### src/rtl/vote_tally.sv
// ============================================================================
// Module   : vote_tally
// Function : Session accumulator for one-hot vote counts: yes total,
//            unanimous-round count and final majority/tie verdict.
// Revision : 1.0 - initial release
// ============================================================================
`default_nettype none

module vote_tally #(
   parameter int ROUNDS = 8,
   parameter int CNT_W  = 6,
   parameter int RND_W  = 4
) (
   input  logic             clk,
   input  logic             rst,
   input  logic             start,
   input  logic             count_valid,
   input  logic [4:0]       count_onehot,
   output logic             busy,
   output logic             done,
   output logic [CNT_W-1:0] yes_total,
   output logic [RND_W-1:0] rounds_seen,
   output logic [RND_W-1:0] unanimous,
   output logic             majority,
   output logic             tie,
   output logic             err
);

   typedef enum logic [1:0] {
      S_IDLE    = 2'd0,
      S_COLLECT = 2'd1,
      S_DONE    = 2'd2
   } state_t;

   localparam logic [RND_W-1:0] LAST_RND = RND_W'(ROUNDS - 1);
   localparam logic [CNT_W:0]   THREE_R  = (CNT_W+1)'(3 * ROUNDS);

   state_t     state, next_state;
   logic       clear, accept, flag_err;
   logic       legal;
   logic [1:0] vote;
   logic [CNT_W:0] twice_yes;

   assign legal = ~count_onehot[4] & $onehot(count_onehot[3:0]);
   // Only meaningful for legal one-hot codes: bit3->3, bit2->2, bit1->1, bit0->0.
   assign vote  = {count_onehot[3] | count_onehot[2], count_onehot[3] | count_onehot[1]};

   always_ff @(posedge clk) begin
      if (rst) state <= S_IDLE;
      else     state <= next_state;
   end

   always_comb begin
      next_state = state;
      clear      = 1'b0;
      accept     = 1'b0;
      flag_err   = 1'b0;
      case (state)
         S_IDLE: begin
            if (start) begin
               clear      = 1'b1;
               next_state = S_COLLECT;
            end
         end
         S_COLLECT: begin
            if (start) begin
               clear = 1'b1;
            end else if (count_valid) begin
               if (legal) begin
                  accept = 1'b1;
                  if (rounds_seen == LAST_RND) next_state = S_DONE;
               end else begin
                  flag_err = 1'b1;
               end
            end
         end
         S_DONE: begin
            if (start) begin
               clear      = 1'b1;
               next_state = S_COLLECT;
            end
         end
         default: next_state = S_IDLE;
      endcase
   end

   always_ff @(posedge clk) begin
      if (rst || clear) begin
         yes_total   <= '0;
         rounds_seen <= '0;
         unanimous   <= '0;
         err         <= 1'b0;
      end else begin
         if (accept) begin
            yes_total   <= yes_total + CNT_W'(vote);
            rounds_seen <= rounds_seen + RND_W'(1);
            if (vote == 2'd0 || vote == 2'd3) unanimous <= unanimous + RND_W'(1);
         end
         if (flag_err) err <= 1'b1;
      end
   end

   assign busy      = (state == S_COLLECT);
   assign done      = (state == S_DONE);
   assign twice_yes = {yes_total, 1'b0};
   assign majority  = done && (twice_yes > THREE_R);
   assign tie       = done && (twice_yes == THREE_R);

endmodule

`default_nettype wire

### config.mk
export PLATFORM = ihp-sg13g2
export DESIGN_NAME = vote_tally
export DESIGN_NICKNAME = d
export VERILOG_FILES = /design/src/rtl/vote_tally.sv
export SDC_FILE = /design/constraint.sdc
export NUM_CORES = 1
export LEC_CHECK = 0
export BUFFER_PORTS_ARGS = -buffer_cell sg13g2_buf_2
export CAP_MARGIN = 25
export CORE_AREA = 24 24 87 90
export DETAILED_ROUTE_END_ITERATION = 10
export DIE_AREA = 0 0 111 114
export GPL_TIMING_DRIVEN = 0
export PLACE_DENSITY = 0.76
export SYNTH_ARGS = -nofsm -noshare
export SYNTH_HDL_FRONTEND = slang
export SYNTH_SLANG_ARGS = --single-unit
### constraint.sdc
create_clock -name clk -period 1.5 [get_ports clk]
set_input_delay 0.075 -clock clk [delete_from_list [all_inputs] [get_ports clk]]
set_output_delay 0.075 -clock clk [all_outputs]
set_load 0.02 [all_outputs]
## Word-level counts from Yosys, hierarchy flattened

Cells that the tools add are included.

| storage, ports and cells | value |
|---|---|
| input bits | 9 |
| logic and storage cells | 53 |
| register bits after elaboration | 17 |
| output and inout bits | 19 |

| cells by class | value |
|---|---|
| bitwise logic cells | 4 |
| eq/ne operators | 11 |
| reductions and logical operators | 10 |
| order comparisons | 1 |
| multiplexer cells | 16 |
| $add $sub $neg | 6 |

Operators by type and width:

| cell | number |
|---|---|
| $mux W1 | 10 |
| $mux W2 | 5 |
| $add A4 B1 Y4 const B | 2 |
| $gt A7 B5 Y1 const B | 1 |
| $add A6 B2 Y6 | 1 |
| $eq A6 B4 Y1 const B | 1 |
| $ne A2 B1 Y1 const B | 3 |
| $reduce_and A5 Y1 | 1 |
| $add A1 B1 Y2 | 2 |
| $eq A2 B2 Y1 const B | 2 |
| $eq A4 B3 Y1 const B | 1 |
| $logic_not A2 Y1 | 2 |
| $ne A2 B2 Y1 const B | 2 |
| $pmux W2 S2 | 1 |
| $add A2 B2 Y3 | 1 |
| $eq A3 B1 Y1 const B | 1 |
| $reduce_or A3 Y1 | 1 |
| $eq A2 B1 Y1 const B | 1 |
| $logic_and A1 B1 Y1 | 2 |
| $logic_or A1 B1 Y1 | 2 |
| $or A1 B1 Y1 | 2 |
| $reduce_and A2 Y1 | 1 |
| $reduce_or A2 Y1 | 1 |
| $and A1 B1 Y1 | 1 |
| $not A1 Y1 | 1 |

## Longest topological paths before layout

Gate-level depths: netlist of run 1.

| depth | value |
|---|---|
| depth in word-level cells | 9 |
| gate-level depth with buffers | 6 |
| depth with buffers taken out | 5 |

## Least setup slack after synthesis of run 1

OpenSTA, ideal clock, no wires.

| timing | value |
|---|---|
| path type | register -> register |
| from | reg yes_total[0] |
| to | reg yes_total[5] |
| path slack | 372 ps |
| cell stages (with the launch flop) | 6 |
| data arrival time | 1002 ps |
| period minus slack after synthesis | 1128 ps |
| buffers on the path | 0 |
| required time | 1374 ps |
| setup time | 126 ps |
| cells stage by stage | dfrbpq_1 or2_1 a22oi_1 a221oi_1 nand4_1 a21oi_1 |

| between the ends | value |
|---|---|
| cells in the longest elaborated chain, start to end | 1 |

RTL lines:

| element | line | RTL |
|---|---|---|
| start, declared | 21 | `output logic [CNT_W-1:0] yes_total,` |
| start signal, assigned | 95 | `yes_total <= yes_total + CNT_W'(vote);` |
| $add A6 B2 Y6 | 95 |  |

No other way between the ends.
A chain may end at the register's enable or synchronous reset.

## Final worst setup path of run 1

Same ends and word-level chain as after synthesis.

==> out/qor.csv, run 1 <==
metric;value;unit
Final nets;187;
top-level I/O count;28;
routability cong.;0.515;
Clock transition at path regs;60;ps
maximum vdd drop;0.00167;V
share of layout cells above drive strength 1;19.0;%
tap cell count;0;
drt initial violations;88;
Max-Cap Viols;0;
synth-to-layout area growth;24.6;%
startpoint types;register;
Final Hold Fails;0;
Reg area;833;um2
synthesized area per cell;14.7;um2
Fin Setup TNS;0;ps
cell taking the most area after synthesis;dfrbpq_1;
worst skew pair latency;200;ps
ANT nets after route;0;
synth top area cells;dfrbpq_1 45%, a21oi_1 8.4%, a21o_1 5.5%;
yosys warns;1;
fillers;208;
cells after synthesis;125;
worst clock skew;9.42;ps
Yosys cell types;25;
largest stage delay on the critical path;400;ps
Power Density;370;nW/um2
DR WL/cell;21.7;um
class of the worst hold path;primary input to register;
pins over their fanout limit;0;
GRT Util Overall;4.50;%
number of global-route vias before repair;942;
Cell Area, Synth;1840;um2
Main synth FF type;dfrbpq_1;
HPWL Detailed;3030;um
outcome;finished clean;
Die Span Y;114;um
diode count;0;
arrival time worst endpoint;1360;ps
die area;12700;um2
Critical-path top delay cell;a221oi_1;
critical-path cell list;or2_1, a22oi_1, a221oi_1, nand4_1, a21oi_1;
row count;16;
final non-filler cell total;179;
Core Util, Final;60.4;%
Final Cycle Share;86.2;%
Slew Limit Headroom;82.4;%
grt total ovfl;0;
Initial Util;48.5;%
core area;3800;um2
Placed Cells;170;
Worst Path Required;1570;ps
postcts setup bufs;0;
CTS sink cnt;17;
endpoint type of the worst setup path;register;
Placed Area;2220;um2
routed vias;1035;
Place WS;238;ps
register area share after synthesis;45.2;%
Num CTS Buffers;5;
number of synthesized register bits;17;
largest net degree at the start of global routing;9;
DRC Markers;0;
most frequent cells after synthesis;17 x a21oi_1, 17 x dfrbpq_1, 10 x o21ai_1;
drt via density;5.78;
initial antenna violation count;0;
top fanout value on the critical path;6;
Final Instance Area;2300;um2
worst setup margin;208;ps
area occupied by multi-input gates;924;um2
htree depth;2;
Slew @ Worst Pin;442;ps
chip width;111;um
first-pass GRT wire length;5950;um
Fmax;774;MHz
CTS Buffer Depth;2;
final WL;3880;um
LEAKAGE;104;nW
Slew Viols, Final;0;
first-pass detailed-route iteration total;4;
top cell type's share of synthesized area;45.2;%
critical path class;register to register;
Root Buffer;buf_2;
I/O Buffers;27;
CTS tree;built;
RSZ-0062 raised after global routing;false;
Setup violations, final;0;
Period minus WS final;1290;ps
[state kept, by name (all words and copies together) (netlist names)]
register / flops
yes_total: 6
rounds_seen: 4
unanimous: 4
state: 2
err: 1
[critical path, delay by kind of cell (launching register included)]
kind / cells / cell delay, ps
and+or+nand+nor: 2 / 330
DFF: 1 / 240
AOI/OAI and AO/OA: 3 / 600
[report_power, final]
part           switching [W]  internal (W)
registers         0.00000130      0.000612
clock network       0.000112     0.0000723
logic              0.0000322     0.0000197
[logic make-up after synthesis]
logic type | count (synthesis) | share of synthesized area, %
AOI/OAI and AO/OA | 38 | 20.8
xor gates and xnor gates | 4 | 3.15
buffers and inverters | 13 | 4.33
DFF | 17 | 45.2
other | 1 | 0.394
and+or+nand+nor | 52 | 26.2
[path summary, 6_finish.rpt]
path	to	cells past startpoint	from	slack (ps)
setup / recovery	yes_total[5]	5	yes_total[0]	210
setup reg to reg	yes_total[5]	5	yes_total[0]	210
hold / removal	state[0]	3	start	120
hold reg to reg	err	2	err	310
[layout make-up]
type | instances | share of cell area (%)
Inverter | 9 | 2.13
Multi-Input combinational cell | 94 | 40.2
Sequential cell | 17 | 36.3
Clock buffer | 5 | 1.97
Tie cell | 17 | 5.37
Buffer | 4 | 1.34
Clock inverter | 3 | 0.711
Timing Repair Buffer | 30 | 12.0
[routing by layer]
layer   part of all wire [%]  global-route usage (%)  wire [um]  up-vias
Metal1                     -                       -          -      538
Metal2                    54                    12.8       2100      451
Metal3                    41                    6.08       1580       46
Metal4                   5.2                   0.116        200        0
Metal5                     0                       0          0        -
[through the flow]
step | total power [W] | hold slack, ps
2_1_floorplan | 0.000652 | 128
3_3_place_gp | 0.000671 | 209
3_5_place_dp | 0.000673 | 214
4_1_cts | 0.000855 | 104
5_1_grt | 0.000882 | 121
6_report | 0.000850 | 118
[what timing repair did]
item,4_1_cts,5_1_grt
setup endpoints to repair,0,0
hold buffers,1,0
gates resized for setup,0,0
endpoints found under the hold margin,1,0
[cells in the final DEF (no fill, tap or decap), drive strengths merged, types with 6 or more instances in the layout]
master / Yosys / layout
buf: 4 / 38
a21oi: 17 / 17
dfrbpq: 17 / 17
tiehi: 1 / 17
inv: 9 / 12
o21ai: 10 / 10
nand2: 10 / 10
nor2: 8 / 8
a21o: 8 / 8
or3: 7 / 7
nand3: 6 / 6
No activity file was read; power rests on OpenSTA's default activity.
==> run 2: changes to the inputs <==
Settings changed: MAX_ROUTING_LAYER set to Metal4.
==> run 2 against run 1 <==
Net effect: cell count stayed put; sequential power hardly changed; largest power group unchanged; design area stayed put.
==> out/qor.csv, run 2 (synthesis gave the netlist of run 1 again) <==
metric;value;unit
class of the worst hold path;primary input to register;
Slew Limit Headroom;82.6;%
Metal4 wire len;174;um
Initial Util;48.5;%
LEAKAGE;104;nW
share of layout cells above drive strength 1;19.0;%
postcts setup bufs;0;
worst clock skew;6.13;ps
CTS tree;built;
Final nets;187;
first-pass detailed-route iteration total;4;
htree depth;2;
CTS sink cnt;17;
Fin Setup TNS;0;ps
number of global-route vias before repair;947;
top-level I/O count;28;
Power Density;369;nW/um2
grt total ovfl;0;
Slew @ Worst Pin;436;ps
most common cell after layout, fill and taps aside;buf_2;
GRT Util Overall;6.31;%
Final Cycle Share;85.8;%
worst skew pair latency;200;ps
Die Span Y;114;um
RSZ-0062 raised after global routing;false;
drt via density;5.73;
HPWL Detailed;3030;um
Metal2 WL;2080;um
row count;16;
Metal3 routed WL;1630;um
DR WL/cell;21.7;um
Period minus WS final;1290;ps
most frequent cells in the layout;33 x buf_2, 17 x a21oi_1, 17 x dfrbpq_1, 17 x tiehi, 12 x inv_1;
largest net degree at the start of global routing;9;
core area;3800;um2
I/O Buffers;27;
chip width;111;um
synth-to-layout area growth;24.6;%
tap cell count;0;
top fanout value on the critical path;8;
Final Hold Fails;0;
drt initial violations;76;
Final Power;0.000847;W
diode count;0;
final WL;3880;um
critical path class;register to register;
Root Buffer;buf_2;
Top reg by flops;yes_total;
critical-path cell list;nand2b_1, or3_1, a21o_1, buf_2, buf_1, or3_1, a21oi_1;
die area;12700;um2
arrival time worst endpoint;1360;ps
routed vias;1026;
Max-Cap Viols;0;
Clock transition at path regs;60;ps
CTS Buffer Depth;2;
Core Util, Final;60.4;%
post-CTS sizing;0;
Worst Path Required;1580;ps
DRC Markers;0;
pins over their fanout limit;0;
outcome;finished clean;
max reg flops;6;
initial antenna violation count;0;
ANT nets after route;0;
Slew Viols, Final;0;
first-pass GRT wire length;5980;um
top flop regs;yes_total: 6 flops, rounds_seen: 4 flops, unanimous: 4 flops;
Critical-path top delay cell;dfrbpq_1;
Worst path most repeated cell;or3_1;
maximum vdd drop;0.00166;V
startpoint types;register;
Num CTS Buffers;5;
largest stage delay on the critical path;200;ps
Setup violations, final;0;
endpoint type of the worst setup path;register;
Fmax;777;MHz
routability cong.;0.641;
==> run 2: area by class of cell <==
class,instances,area (um2)
fill,208,1510
multi-input combinational,94,924
sequential,17,833
timing repair buffer,30,276
tie,17,123
inverter,9,49.0
clock buffer,5,45.4
buffer,4,30.8
clock inverter,3,16.3
==> run 2: worst paths after layout <==
| check | start | cells after the start | slack (ps) | to |
|---|---|---|---|---|
| worst min-delay path | start | 3 | 120 | state[0] |
| worst min register to register | err | 2 | 300 | err |
| worst max register to register | state[1] | 7 | 210 | rounds_seen[3] |
| worst max-delay path | state[1] | 7 | 210 | rounds_seen[3] |
==> run 2: critical path: cells and delay by family, from the launching register on <==
family | cells | cell delay, ps
AO/OA/AOI/OAI | 2 | 220
buffers and inverters | 2 | 250
flip-flops | 1 | 200
AND/OR/NAND/NOR | 3 | 510
==> run 2: timing repair <==
item                                    CTS  global route
hold endpoints to repair                  1             0
hold buffers                              1             0
endpoints found under the setup margin    0             0
==> run 2: routing by layer <==
| metal | up-vias | part of all wire [%] | global-route usage (%) |
|---|---|---|---|
| Metal3 | 45 | 42 | 6.08 |
| Metal1 | 536 | - | - |
| Metal5 | - | 0 | - |
| Metal2 | 445 | 54 | 12.8 |
| Metal4 | 0 | 4.5 | 0.116 |
==> run 2: power breakdown <==
group	switching, W	internal (W)	total (W)
Combinational	0.0000321	0.0000197	0.0000519
Sequential	0.00000129	0.000612	0.000613
Clock	0.000109	0.0000722	0.000182
Total	0.000143	0.000704	0.000847
==> run 2: through the flow <==
stage / setup slack, ps / hold slack, ps / instances / instance area [um2]
after floorplan: 372 / 128 / 141 / 1960
after global placement: 286 / 209 / 168 / 2200
after detailed placement: 238 / 214 / 170 / 2220
after CTS: 214 / 104 / 179 / 2300
after global routing: 68.8 / 121 / 179 / 2300
final: 213 / 117 / 179 / 2300
